==> config.mk <==
export PLATFORM = asap7
export DESIGN_NAME = maj_net_eval
export DESIGN_NICKNAME = d
export VERILOG_FILES = /design/src/rtl/maj_net_pkg.sv /design/src/rtl/maj3_node.sv /design/src/rtl/maj_net_eval.sv
export SDC_FILE = /design/constraint.sdc
export NUM_CORES = 1
export LEC_CHECK = 0
export BUFFER_PORTS_ARGS = -buffer_cell BUFx4_ASAP7_75t_R
export CAP_MARGIN = 20
export CORE_AREA = 0.5 0.5 16.3 16.5
export CORNER = BC
export CTS_BUF_LIST = BUFx2_ASAP7_75t_R BUFx4_ASAP7_75t_R BUFx8_ASAP7_75t_R
export DETAILED_ROUTE_END_ITERATION = 10
export DIE_AREA = 0 0 16.8 17
export PLACE_DENSITY = 0.72
export SETUP_SLACK_MARGIN = 40.0
export SLEW_MARGIN = 20
export SYNTH_ARGS = -nofsm -noshare
export SYNTH_HDL_FRONTEND = slang
export SYNTH_HIERARCHICAL = 1
export SYNTH_MINIMUM_KEEP_SIZE = 0
export SYNTH_SLANG_ARGS = --single-unit
==> constraint.sdc <==
# times in ps, capacitances in fF
create_clock -name clk -period 340 [get_ports clk]
set_clock_uncertainty 15 [all_clocks]
set_input_delay 0 -clock clk [delete_from_list [all_inputs] [get_ports clk]]
set_output_delay 0 -clock clk [all_outputs]
set_load 3 [all_outputs]
==> src/rtl/maj_net_pkg.sv <==
// Shared types and constants for the majority-inverter-graph evaluator.
// Contents:
//   NUM_IN, NUM_NODES    primary inputs and netlist storage depth
//   SIG_W                width of a signal index (constant 0, inputs, nodes)
//   ADDR_W, CFG_W, K_W   configuration address, data and node-counter widths
//   state_t              evaluator FSM states
//   node_cfg_t           one majority node: {inv[2:0], sel2, sel1, sel0}
//   out_cfg_t            output select: {inv, sel}
//   idx_node(k)          signal index of node k's result
package maj_net_pkg;

  localparam int NUM_IN    = 7;
  localparam int NUM_NODES = 8;
  localparam int SIG_W     = $clog2(1 + NUM_IN + NUM_NODES);
  localparam int ADDR_W    = $clog2(NUM_NODES + 1);
  localparam int CFG_W     = 3 * SIG_W + 3;
  localparam int K_W       = $clog2(NUM_NODES);

  localparam logic [SIG_W-1:0] IDX_CONST0 = '0;
  localparam logic [SIG_W-1:0] IDX_X_BASE = SIG_W'(1);

  typedef enum logic [1:0] {
    IDLE,
    EVAL,
    DONE
  } state_t;

  // Packed so that the layout matches cfg_data directly: inv on top, then
  // sel[2], sel[1], sel[0] down to bit 0.
  typedef struct packed {
    logic [2:0]            inv;
    logic [2:0][SIG_W-1:0] sel;
  } node_cfg_t;

  typedef struct packed {
    logic             inv;
    logic [SIG_W-1:0] sel;
  } out_cfg_t;

  function automatic logic [SIG_W-1:0] idx_node(input int k);
    return SIG_W'(NUM_IN + 1 + k);
  endfunction

endpackage

==> src/rtl/maj3_node.sv <==
// Three-input majority with per-input inversion. Purely combinational; the
// evaluator time-shares a single instance across all netlist nodes.
// Ports:
//   a, b, c   selected signal values
//   inv       per-input inversion (inv[0] applies to a, inv[2] to c)
//   y         MAJ(a^inv0, b^inv1, c^inv2)
module maj3_node (
  input  logic       a,
  input  logic       b,
  input  logic       c,
  input  logic [2:0] inv,
  output logic       y
);

  logic pa, pb, pc;

  assign pa = a ^ inv[0];
  assign pb = b ^ inv[1];
  assign pc = c ^ inv[2];
  assign y  = (pa & pb) | (pa & pc) | (pb & pc);

endmodule

==> src/rtl/maj_net_eval.sv <==
// Programmable MIG evaluator: holds a runtime-loaded netlist of NUM_NODES
// majority nodes, evaluates it one node per cycle on each accepted input
// vector and returns one classification bit over valid/ready.
// Optional feature macro: MAJ_EARLY_EXIT_EN -- adds a 'last node' field to the
// output register so evaluation can stop before NUM_NODES-1.
// Ports:
//   clk, rst            clock, asynchronous active-high reset
//   cfg_we/addr/data    config write; addr NUM_NODES selects the output register
//   cfg_err             one-cycle pulse when a write is dropped
//   in_valid/in_ready/x input vector handshake (ready only in IDLE)
//   out_valid/out_ready/out  result handshake; out held while out_valid
module maj_net_eval
  import maj_net_pkg::*;
(
  input  logic              clk,
  input  logic              rst,
  input  logic              cfg_we,
  input  logic [ADDR_W-1:0] cfg_addr,
  input  logic [CFG_W-1:0]  cfg_data,
  output logic              cfg_err,
  input  logic              in_valid,
  output logic              in_ready,
  input  logic [NUM_IN-1:0] x,
  output logic              out_valid,
  input  logic              out_ready,
  output logic              out
);

  state_t                state;
  logic [K_W-1:0]        k_q;
  logic [K_W-1:0]        last_k;
  logic [NUM_IN-1:0]     x_q;
  logic [NUM_NODES-1:0]  node_val;
  node_cfg_t             node_cfg [NUM_NODES];
  out_cfg_t              out_cfg;
  node_cfg_t             cur;
  logic [(1<<SIG_W)-1:0] sig_vec;
  logic                  maj_y;
  logic                  cfg_ok;

  // Flat signal space: index 0 is constant 0, then inputs, then node results.
  // Forward and self references land on node registers that were cleared at
  // capture, so they read as 0.
  always_comb begin
    // NOTE: assign a default before any partial update so no bit can hold its
    // old value, which would infer a latch.
    sig_vec                           = '0;
    sig_vec[IDX_X_BASE +: NUM_IN]     = x_q;
    sig_vec[idx_node(0) +: NUM_NODES] = node_val;
  end

  assign cur = node_cfg[k_q];

  maj3_node u_maj (
    .a   (sig_vec[cur.sel[0]]),
    .b   (sig_vec[cur.sel[1]]),
    .c   (sig_vec[cur.sel[2]]),
    .inv (cur.inv),
    .y   (maj_y)
  );

  assign in_ready = (state == IDLE);

`ifdef MAJ_EARLY_EXIT_EN
  logic [K_W-1:0] last_q;
  assign last_k = last_q;
`else
  assign last_k = K_W'(NUM_NODES - 1);
`endif

  // Evaluator FSM. DONE spends its first cycle registering the selected
  // signal, then holds out/out_valid until downstream accepts.
  always_ff @(posedge clk or posedge rst) begin
    if (rst) begin
      state     <= IDLE;
      k_q       <= '0;
      x_q       <= '0;
      node_val  <= '0;
      out_valid <= 1'b0;
      out       <= 1'b0;
    end else begin
      // NOTE: non-blocking assignments so every register here samples the
      // values from before the edge, independent of statement order.
      case (state)
        IDLE: begin
          if (in_valid) begin
            x_q      <= x;
            node_val <= '0;
            k_q      <= '0;
            state    <= EVAL;
          end
        end
        EVAL: begin
          node_val[k_q] <= maj_y;
          if (k_q == last_k) state <= DONE;
          else               k_q   <= k_q + K_W'(1);
        end
        DONE: begin
          if (!out_valid) begin
            out       <= sig_vec[out_cfg.sel] ^ out_cfg.inv;
            out_valid <= 1'b1;
          end else if (out_ready) begin
            out_valid <= 1'b0;
            state     <= IDLE;
          end
        end
        default: state <= IDLE;
      endcase
    end
  end

  // Writes only land while idle, so an in-flight vector always sees a
  // consistent netlist. A write alongside in_valid lands at the capture edge
  // and is therefore used by that vector.
  assign cfg_ok = cfg_we && (state == IDLE) && (cfg_addr <= ADDR_W'(NUM_NODES));

  always_ff @(posedge clk or posedge rst) begin
    if (rst) begin
      // NOTE: the netlist storage is reset deliberately: a cleared netlist
      // evaluates to a defined 0 rather than leftover contents.
      node_cfg <= '{default: '0};
      out_cfg  <= '0;
`ifdef MAJ_EARLY_EXIT_EN
      last_q   <= K_W'(NUM_NODES - 1);
`endif
      cfg_err  <= 1'b0;
    end else begin
      cfg_err <= cfg_we && !cfg_ok;
      if (cfg_ok) begin
        if (cfg_addr < ADDR_W'(NUM_NODES)) begin
          node_cfg[cfg_addr[K_W-1:0]] <= node_cfg_t'(cfg_data);
        end else begin
          out_cfg <= out_cfg_t'(cfg_data[SIG_W:0]);
`ifdef MAJ_EARLY_EXIT_EN
          last_q  <= cfg_data[SIG_W+1 +: K_W];
`endif
        end
      end
    end
  end

endmodule

==> results of run 1 <==
layout by cell type, fill, tap and decap left out, drive strengths merged, types with 2 or more instances in the layout:
cell	n
AND2	33
AND3	12
AO21	36
AO211	6
AO221	2
AO32	7
AO33	4
AOI21	7
AOI211	5
BUF	285
CKINVDC	2
DFFASRHQN	148
INV	62
NAND2	182
NOR2	11
OA21	143
OA211	47
OA22	9
OA33	5
OAI21	9
OAI22	4
OR2	18
OR3	33
OR4	4
TIEHI	148
XOR2	3
state kept, by name (all words and copies together), names as in the netlist:
name and cells:
k_q 3, cfg_err 1, node_val 8, out 1, out_cfg 5, state 2
x_q 7, node_cfg 120, out_valid 1
what timing repair did:
item                       in CTS  in global routing
hold endpoints to repair      292                  0
setup endpoints to repair       8                  8
cloned                          1                  0
hold buffers                  154                  0
setup buffers                   5                  3
gates resized for setup         6                  7
pin swaps                      14                  9
layer usage:
metal  routed length, um  track usage (%)  up-vias
M3                  1430             25.1      633
M2                  1070             31.1     5231
M4                   310             2.46       47
M5                    38             2.10        0
M6                     0                0        0
M1                     -                -     3482
M7                     0                0        -
kinds of logic (layout without fill, tap and decap cells):
kind of cell | after synthesis | count (layout)
AO/OA/AOI/OAI | 285 | 285
buffers and inverters | 107 | 349
adder cells (fa/ha/maj) | 1 | 1
XOR/XNOR | 4 | 4
other | 1 | 148
AND/OR/NAND/NOR | 294 | 294
flip-flops | 148 | 148
power breakdown:
group | total [W] | switching [W] | internal (W)
Combinational | 0.00263 | 0.00113 | 0.00150
Sequential | 0.00137 | 0.000261 | 0.00111
Clock | 0.000543 | 0.000280 | 0.000263
through the flow:
| step | worst slack, ps | std cells |
|---|---|---|
| after floorplan | -9.49 | 987 |
| after global placement | -9.84 | 1152 |
| after detailed placement | -12.3 | 1152 |
| after CTS | -17.8 | 1344 |
| after global routing | -24.7 | 1347 |
| final | -20.1 | 1347 |
worst max path at each step:
stage	end	slack, ps
finish	node_val[1]	-20
global route	node_val[1]	-25
CTS	node_val[1]	-18
detailed placement	node_val[1]	-12
global placement	node_val[1]	-10
floorplan	node_val[2]	-9
cell type report:
| type | instances | area (sq um) |
|---|---|---|
| Fill cell | 1325 | 95.6 |
| Clock buffer | 19 | 3.15 |
| Timing Repair Buffer | 266 | 22.7 |
| Tie cell | 148 | 6.47 |
| Clock inverter | 13 | 1.62 |
| Tap cell | 118 | 3.44 |
| Inverter | 51 | 2.32 |
| Sequential cell | 148 | 56.1 |
| Multi-Input combinational cell | 584 | 58.9 |
worst max-delay path: cells and delay by family (launching register included):
kind | cells | cell delay (ps)
compound gates | 5 | 130
xor+xnor | 1 | 19
fa+ha+maj | 1 | 26
buf+inv | 1 | 28
flops | 1 | 51
simple gates | 4 | 80
==> flow_metrics.env, run 1 <==
export IMPL_yosysSeqAreaShare_pct=46.1
export IMPL_worstMarginPinSlew_ps=261
export IMPL_yosysTopAreaCellShare_pct=46.1
export IMPL_netlist_area_sq_um=122
export IMPL_pin_count=35
export IMPL_cts_made_buffers=17
export IMPL_synth_async_reset_ratio_pct=100
export IMPL_via_per_inst=6.97
export IMPL_ys_warn_count=33
export IMPL_final_period_utilization_pct=106
export IMPL_numPortBuffers=34
export IMPL_yosys_area_top_type="DFFASRHQNx1"
export IMPL_critPathLaunch="k_q[0]"
export IMPL_synth_comb_area_leader="compound AO/OA/AOI/OAI gates"
export IMPL_outcome="finished, violations left"
export IMPL_first_pass_iters=4
export IMPL_fmax_mhz=2780
export IMPL_final_cell_area_sq_um=155
export IMPL_path_cells="BUFx3 -> AND2x2 -> AO21x1 -> OR3x1 -> OA211x2 -> OA211x2 -> OA33x2 -> OA211x2 -> XOR2x1 -> MAJx2 -> OR4x1 -> AND2x2"
export IMPL_yosys_top_cells_count="NAND2x1 (181), DFFASRHQNx1 (148), OA21x2 (143), INVx1 (49), BUFx2 (48)"
export IMPL_ys_ff_latch=148
export IMPL_utilization_pct=61.8
export IMPL_route_detailed_drc=0
export IMPL_failed_checks="negative hold slack, negative setup slack"
export IMPL_p_total_w=0.00454
export IMPL_setup_viol=8
export IMPL_drtAntennaViolNets=0
export IMPL_clk_path_buf_depth=2
export IMPL_cts_root_buf="BUFx4"
export IMPL_synth_compound_area_share_pct=26.2
export IMPL_cts_sinks=148
export IMPL_cp_end_kind="flop"
export IMPL_die_h_um=17
export IMPL_vias=9393
export IMPL_setup_tns_ps=-122
export IMPL_antenna_cells=0
export IMPL_grt_overflow_total=0
export IMPL_slowest_stage="DFFASRHQNx1"
export IMPL_worstReg2RegEnd="node_val[1]"
export IMPL_r2r_slack_ps=-20
export IMPL_path_clk_slew_ps=14
export IMPL_synthFlopType="DFFASRHQNx1"
export IMPL_fin_nets=1247
export IMPL_fp_coreArea_sq_um=250
export IMPL_wl_per_cell_um=2.11
export IMPL_start_util_pct=48.6
export IMPL_min_period_ps=360
export IMPL_ys_types=38
export IMPL_rsz0062_at_grt="yes"
export IMPL_synthTopCellsByArea="DFFASRHQNx1 (46%), NAND2x1 (13%), OA21x2 (12%)"
export IMPL_maxSlewHeadroom_pct=18.5
export IMPL_r2r_start="k_q[0]"
export IMPL_first_iter_violations=149
export IMPL_crit_path_max_incr_delay_ps=51
export IMPL_grt_pass1_wl_um=4420
export IMPL_yosysMostFrequentCell="NAND2x1"
export IMPL_clkLatencyLatePin_ps=61
export IMPL_syn_area_per_cell_sq_um=0.145
export IMPL_dp_hpwl_um=1910
export IMPL_fin_ws_ps=-20.1
export IMPL_num_rows=59
export IMPL_synthAdderAreaFrac_pct=0.108
export IMPL_grt_pass1_vias=8442
export IMPL_routabilityCongestion=0.632
export IMPL_yosys_area_share_simple_pct=21.4
export IMPL_die_w_um=16.8
export IMPL_areaGrowthSynthToFinish_pct=27.1
export IMPL_synth_xor_area_share_pct=0.551
export IMPL_cts_tree="built"
export IMPL_worstRegToRegCells=12
export IMPL_cp_required_ps=379
export IMPL_power_leakage_nw=87.2
export IMPL_hold_viol=1
export IMPL_cp_max_fo=17
export IMPL_path_class="flop to flop"
export IMPL_wirelength_um=2840
export IMPL_power_density_nw_per_um2=29400
export IMPL_htree_levels=4
export IMPL_synthCells=840
export IMPL_slew_viol_final=0
export IMPL_globalRouteTotalUtil_pct=12.4
export IMPL_maxCapViolations=0
export IMPL_grt_max_degree=83
export IMPL_dpl_instance_area_sq_um=137
export IMPL_startpoint_type="flop"
export IMPL_hold_path_class="primary input to asynchronous set/reset pin"
export IMPL_hold_slack_ps=-0.148
export IMPL_cpMostUsedCell="OA211x2"
export IMPL_ir_worst_vdd_mv=10.6
export IMPL_arrival_ps=399
export IMPL_drive_gt1_share_pct=46.9
export IMPL_dieArea_sq_um=286
No activity file was read; power rests on OpenSTA's default activity.
==> run 2: changes to the inputs <==
MAX_ROUTING_LAYER = M5   (was unset)
PLACE_DENSITY = 0.73   (was 0.72)
SYNTH_HIERARCHICAL = unset   (was 1)
SYNTH_MINIMUM_KEEP_SIZE = unset   (was 0)
==> flow_metrics.env, run 2 <==
export IMPL_yosys_top_cells_count="NAND2x1 (167), OA21x2 (156), DFFASRHQNx1 (148), INVx1 (51), BUFx2 (48)"
export IMPL_cp_end_kind="flop"
export IMPL_synth_async_reset_ratio_pct=100
export IMPL_via_per_inst=7.09
export IMPL_vias=9324
export IMPL_drive_gt1_share_pct=43.7
export IMPL_fillers=1275
export IMPL_synth_xor_area_share_pct=0.535
export IMPL_yosysSeqAreaShare_pct=45.7
export IMPL_min_period_ps=345
export IMPL_placed_cells=1132
export IMPL_reg_largest_list="node_cfg x120, node_val x8, x_q x7"
export IMPL_wirelength_um=2760
export IMPL_slew_viol_final=0
export IMPL_htree_levels=4
export IMPL_hold_viol=0
export IMPL_regMostFlops="node_cfg"
export IMPL_largest_register_ffs=120
export IMPL_cp_required_ps=368
export IMPL_rsz0062_at_grt="yes"
export IMPL_synthFlopType="DFFASRHQNx1"
export IMPL_synthAdderAreaFrac_pct=0.107
export IMPL_wl_m4_um=272
export IMPL_power_density_nw_per_um2=25500
export IMPL_fmax_mhz=2900
export IMPL_cp_max_fo=8
export IMPL_maxCapViolations=0
export IMPL_first_pass_iters=6
export IMPL_utilization_pct=60.3
export IMPL_final_cell_mix="NAND2x1 (166), OA21x2 (156), BUFx2 (156), DFFASRHQNx1 (148), TIEHIx1 (148)"
export IMPL_die_w_um=16.8
export IMPL_worstReg2RegEnd="node_val[4]"
export IMPL_yosysMostFrequentCell="NAND2x1"
export IMPL_routabilityCongestion=0.723
export IMPL_cts_root_buf="BUFx4"
export IMPL_synthCells=854
export IMPL_first_iter_violations=248
export IMPL_ys_ff_latch=148
export IMPL_p_total_w=0.00385
export IMPL_setup_viol=8
export IMPL_startpoint_type="flop"
export IMPL_grt_pass1_wl_um=4350
export IMPL_fp_coreArea_sq_um=250
export IMPL_yosys_area_top_type="DFFASRHQNx1"
export IMPL_areaGrowthSynthToFinish_pct=23.0
export IMPL_numPortBuffers=34
export IMPL_m2_length_um=1050
export IMPL_outcome="finished, violations left"
export IMPL_cts_tree="built"
export IMPL_path_clk_slew_ps=13
export IMPL_synthTopCellsByArea="DFFASRHQNx1 (46%), OA21x2 (13%), NAND2x1 (12%)"
export IMPL_globalRouteTotalUtil_pct=15.7
export IMPL_synth_comb_area_leader="compound AO/OA/AOI/OAI gates"
export IMPL_route_detailed_drc=0
export IMPL_pin_count=35
export IMPL_drtAntennaViolNets=0
export IMPL_start_util_pct=49.0
export IMPL_worstRegToRegCells=12
export IMPL_yosys_area_share_simple_pct=22.4
export IMPL_antenna_cells=0
export IMPL_ir_worst_vdd_mv=9.18
export IMPL_grt_max_degree=54
export IMPL_ys_types=43
export IMPL_num_rows=59
export IMPL_arrival_ps=373
export IMPL_clk_path_buf_depth=2
export IMPL_ys_warn_count=1
export IMPL_fin_cells=1316
export IMPL_cts_sinks=148
export IMPL_grt_pass1_vias=8327
export IMPL_fin_nets=1218
export IMPL_worstMarginPinSlew_ps=170
export IMPL_yosysTopAreaCellShare_pct=45.7
export IMPL_grt_overflow_total=0
export IMPL_cp_endpoint="node_val[4]"
export IMPL_final_cell_area_sq_um=151
export IMPL_failed_checks="negative setup slack"
export IMPL_wl_m3_um=1390
export IMPL_synth_compound_area_share_pct=25.0
export IMPL_cts_made_buffers=17
export IMPL_dp_hpwl_um=1750
export IMPL_power_leakage_nw=87.1
export IMPL_r2r_start="k_q[0]"
export IMPL_r2r_slack_ps=-5
export IMPL_fin_ws_ps=-4.79
export IMPL_dpl_instance_area_sq_um=135
export IMPL_syn_area_per_cell_sq_um=0.144
export IMPL_die_h_um=17
export IMPL_layout_commonest_cell="NAND2x1"
export IMPL_path_class="flop to flop"
export IMPL_final_period_utilization_pct=101
export IMPL_dieArea_sq_um=286
export IMPL_netlist_area_sq_um=123
export IMPL_wl_per_cell_um=2.10
export IMPL_critPathLaunch="k_q[0]"
export IMPL_clkLatencyLatePin_ps=60
export IMPL_maxSlewHeadroom_pct=47.0
export IMPL_hold_path_class="primary input to flop"
-- run 2: cell type report --
type / instances / area [sq um] / share of cell area [%]
tap: 118 / 3.44 / 2.28
clock buffer: 21 / 3.30 / 2.18
timing repair buffer: 229 / 19.5 / 12.9
sequential: 148 / 56.1 / 37.2
tie: 148 / 6.47 / 4.29
clock inverter: 9 / 0.685 / 0.454
inverter: 52 / 2.36 / 1.57
multi-input combinational: 591 / 59.0 / 39.1
-- run 2: kinds of logic after synthesis --
group / after synthesis
buffers and inverters: 114
other: 1
and+or+nand+nor: 308
DFF: 148
AOI/OAI and AO/OA: 278
xor gates and xnor gates: 4
adders and majority gates: 1
-- run 2: worst min-delay path by stage --
stage,slack (ps),cells past startpoint,endpoint,from
6_report,2,6,node_cfg[9],cfg_data[9]
5_1_grt,0.3,6,node_cfg[9],cfg_data[9]
4_1_cts,0.2,6,node_cfg[69],cfg_data[9]
3_5_place_dp,7,2,x_q[0],x[0]
3_3_place_gp,7,2,x_q[5],x[5]
2_1_floorplan,-10,1,x_q[1],x[1]
-- run 2: per-stage QoR --
| stage | worst slack, ps | TNS (ps) | hold WS (ps) |
|---|---|---|---|
| after floorplan | 16.7 | 0 | -10.1 |
| after global placement | 5.85 | 0 | 7.04 |
| after detailed placement | 2.56 | 0 | 7.01 |
| after CTS | 1.67 | 0 | 0.196 |
| after global routing | -9.92 | -68.9 | 0.253 |
| final | -4.79 | -24.4 | 1.56 |
-- run 2: worst max-delay path, stage by stage, from the launching register on --
cell         delay, ps
DFFASRHQNx1         52
BUFx6f              22
BUFx12f             16
NAND2x1              6
OA211x2             25
OR4x1               31
AO22x1              23
OA33x2              30
AO31x2              16
OA31x2              19
XOR2x2              24
MAJx2               26
OA21x2              20
-- run 2: timing repair --
item                                   in CTS  in global routing
pin swaps                                   3                  5
resized for setup                           8                  2
cloned                                      1                  0
setup endpoints to repair                   8                  8
endpoints found under the hold margin     195                  0
hold buffers                              152                  0
setup buffers                               1                  0
-- run 2: report_power, final --
group	switching [W]	internal (W)	leakage, nW
logic	0.000925	0.00116	65.2
registers	0.000232	0.00102	18.7
clock network	0.000253	0.000258	3.27
-- run 2: routing by layer --
layer / vias up / global-route usage (%) / share of wire [%]
M1: 3447 / - / -
M5: 0 / 2.32 / 1.7
M4: 56 / 2.30 / 9.8
M2: 5197 / 30.3 / 38
M7: - / - / 0
M3: 624 / 24.3 / 50
M6: 0 / - / 0
==> run 3: changes to the inputs <==
ABC_AREA = 1   (was unset)
CORE_AREA = 0.5 0.5 17.4 17.6   (was 0.5 0.5 16.3 16.5)
DIE_AREA = 0 0 17.9 18.1   (was 0 0 16.8 17)
PLACE_DENSITY = 0.72   (was 0.73)
==> flow_metrics.env, run 3 <==
export IMPL_largest_register_ffs=120
export IMPL_hold_slack_ps=3.70
export IMPL_cts_tree="built"
export IMPL_hold_depth=7
export IMPL_cpMostUsedCell="OAI21x1"
export IMPL_crit_family="buffers and inverters"
export IMPL_antenna_cells=0
export IMPL_cts_root_buf="BUFx4"
export IMPL_dp_hpwl_um=2120
export IMPL_power_share_clock_pct=11.5
export IMPL_wl_per_cell_um=2.06
export IMPL_synthTopCellsByArea="DFFASRHQNx1 (40%), AO21x1 (8.8%), AOI21x1 (8.4%)"
export IMPL_final_cell_mix="BUFx2 (163), DFFASRHQNx1 (148), TIEHIx1 (148), INVx1 (139), AO21x1 (138)"
export IMPL_power_density_nw_per_um2=28500
export IMPL_hold_path_class="primary input to flop"
export IMPL_setup_viol=0
export IMPL_num_rows=63
export IMPL_multiInputGateArea_sq_um=72.4
export IMPL_regMostFlops="node_cfg"
export IMPL_switchingPower_w=0.00227
export IMPL_arrival_ps=351
export IMPL_first_pass_iters=4
export IMPL_route_detailed_drc=0
export IMPL_reg_largest_list="node_cfg x120, node_val x8, x_q x7"
export IMPL_yosysSeqAreaShare_pct=40.2
export IMPL_worst_path_buf_inv=5
export IMPL_vias=10914
export IMPL_netlist_area_sq_um=140
export IMPL_maxCapViolations=0
export IMPL_synth_async_reset_ratio_pct=100
export IMPL_fillers=1437
export IMPL_crit_path_max_incr_delay_ps=47
export IMPL_yosysTopAreaCellShare_pct=40.2
export IMPL_final_period_utilization_pct=94.5
export IMPL_synthCells=1073
export IMPL_r2r_start="k_q[0]"
export IMPL_clk_path_buf_depth=2
export IMPL_wirelength_um=3280
export IMPL_path_class="flop to flop"
export IMPL_internal_power_w=0.00271
export IMPL_slowest_stage="DFFASRHQNx1"
export IMPL_path_clk_slew_ps=15
export IMPL_power_leakage_nw=91.2
export IMPL_grt_pass1_wl_um=5150
export IMPL_syn_area_per_cell_sq_um=0.130
export IMPL_min_period_ps=321
export IMPL_grt_max_degree=52
export IMPL_globalRouteTotalUtil_pct=16.6
export IMPL_yosys_top_cells_count="DFFASRHQNx1 (148), INVx1 (142), AO21x1 (140), NOR2x1 (126), NAND2x1 (122)"
export IMPL_drive_gt1_share_pct=29.6
export IMPL_cp_end_kind="flop"
export IMPL_ys_ff_latch=148
export IMPL_fin_ws_ps=18.9
export IMPL_areaGrowthSynthToFinish_pct=25.4
export IMPL_via_per_inst=6.86
export IMPL_start_util_pct=48.7
export IMPL_switching_share_pct=45.6
export IMPL_clkLatencyLatePin_ps=62
export IMPL_layout_commonest_cell="BUFx2"
export IMPL_grt_pass1_vias=9876
export IMPL_ys_types=30
export IMPL_fmax_mhz=3110
export IMPL_fin_nets=1483
export IMPL_first_iter_violations=190
export IMPL_startpoint_type="flop"
export IMPL_maxSlewHeadroom_pct=37.5
export IMPL_pin_count=35
export IMPL_holdCritStartpoint="x[0]"
export IMPL_setup_tns_ps=0
export IMPL_dieArea_sq_um=324
export IMPL_ys_warn_count=1
export IMPL_routabilityCongestion=0.660
export IMPL_yosys_area_top_type="DFFASRHQNx1"
export IMPL_path_cells="BUFx10 -> BUFx12f -> NAND2x2 -> BUFx3 -> OAI22x1 -> OAI21x1 -> OAI21x1 -> INVx1 -> OAI21x1 -> AOI21x1 -> OAI21x1 -> NAND2x1 -> AOI21x1 -> BUFx6f -> AOI21x1"
export IMPL_die_h_um=18.1
export IMPL_cts_sinks=148
export IMPL_die_w_um=17.9
export IMPL_yosysMostFrequentCell="DFFASRHQNx1"
export IMPL_numPortBuffers=34
export IMPL_synthFlopType="DFFASRHQNx1"
export IMPL_outcome="finished clean"
export IMPL_hold_end="x_q[0]"
export IMPL_fp_coreArea_sq_um=287
export IMPL_ir_worst_vdd_mv=10.4
export IMPL_htree_levels=4
export IMPL_power_frac_comb_pct=62.1
export IMPL_hold_viol=0
export IMPL_register_area_sq_um=56.1
export IMPL_cp_max_fo=8
export IMPL_drtAntennaViolNets=0
export IMPL_slew_viol_final=0
export IMPL_worstRegToRegCells=15
export IMPL_worstMarginPinSlew_ps=200
export IMPL_worstReg2RegEnd="node_val[5]"
export IMPL_dp_slack_ps=0.843
export IMPL_r2r_slack_ps=19
export IMPL_p_seq_share_pct=26.3
export IMPL_crit_cells=15
export IMPL_cts_made_buffers=17
export IMPL_rsz0062_at_grt="yes"
export IMPL_grt_overflow_total=0
export IMPL_cp_required_ps=369
run 3: cell types whose count changed after synthesis, sizes merged, moves of 19 or more:
cell | previous run | this run
OA21 | 156 | 84
NAND2 | 169 | 125
AOI21 | 5 | 101
OR3 | 28 | 0
INV | 52 | 147
OAI21 | 4 | 74
NOR2 | 11 | 129
AND2 | 36 | 13
NAND3 | 0 | 19
AO21 | 43 | 140
OA211 | 32 | 0
run 3: tightest hold or removal path: stages:
cell and delay [ps]:
BUFx2 10, BUFx2 12, BUFx2 12, BUFx4 17, BUFx2 13, AO21x1 14
BUFx2 13
run 3: stage by stage:
step	total power, W	instance area (sq um)	util, %	std cells
floorplan	0.00368	146	-	1220
global placement	0.00395	152	53.0	1357
detailed placement	0.00397	152	53.0	1357
CTS	0.00493	174	60.8	1583
global route	0.00514	175	61.1	1591
finish	0.00499	175	61.1	1591
run 3: logic make-up after synthesis:
| kind of cell | share of synthesized area, % |
|---|---|
| AO/OA/AOI/OAI | 30.5 |
| flip-flops | 40.2 |
| AND/OR/NAND/NOR | 20.6 |
| other | 0.0313 |
| buffers and inverters | 8.64 |
| XOR/XNOR | 0.115 |
run 3: power by group through the flow:
stage | Sequential [W] | Combinational, W | Clock [W]
after floorplan | 0.00126 | 0.00242 | 0
after global placement | 0.00132 | 0.00262 | 0
after detailed placement | 0.00132 | 0.00265 | 0
after CTS | 0.00131 | 0.00304 | 0.000578
after global routing | 0.00133 | 0.00321 | 0.000601
final | 0.00131 | 0.00310 | 0.000575
run 3: routing by layer:
| layer | track usage (%) | wire [um] | share of wire [%] |
|---|---|---|---|
| M5 | 2.69 | 71 | 2.2 |
| M2 | 29.2 | 1160 | 35 |
| M4 | 2.32 | 300 | 9.1 |
| M3 | 27.7 | 1750 | 53 |
| M6 | - | 0 | 0 |
| M7 | - | 0 | 0 |
run 3: what timing repair did:
item,CTS,global route
gates resized for setup,47,2
gates cloned,9,0
hold buffers,162,1
setup buffers,23,7
pin swaps,14,11
hold endpoints to repair,212,4
setup endpoints to repair,8,8
run 3: final cells by class:
type / count / share of cell area [%]
Multi-Input combinational cell: 715 / 41.4
Sequential cell: 148 / 32.0
Timing Repair Buffer: 274 / 13.9
Inverter: 147 / 4.00
Tie cell: 148 / 3.70
Tap cell: 126 / 2.10
Clock buffer: 21 / 2.06
Clock inverter: 11 / 0.849
Timing Repair inverter: 1 / 0.0666
run 3: worst max path at each step:
stage	startpoint	end	slack, ps
final	k_q[0]	node_val[5]	19
after global routing	k_q[0]	node_val[0]	12
after CTS	k_q[0]	node_val[5]	26
after detailed placement	k_q[0]	node_val[0]	0.8
after global placement	k_q[0]	node_val[7]	7
after floorplan	k_q[0]	node_val[0]	38
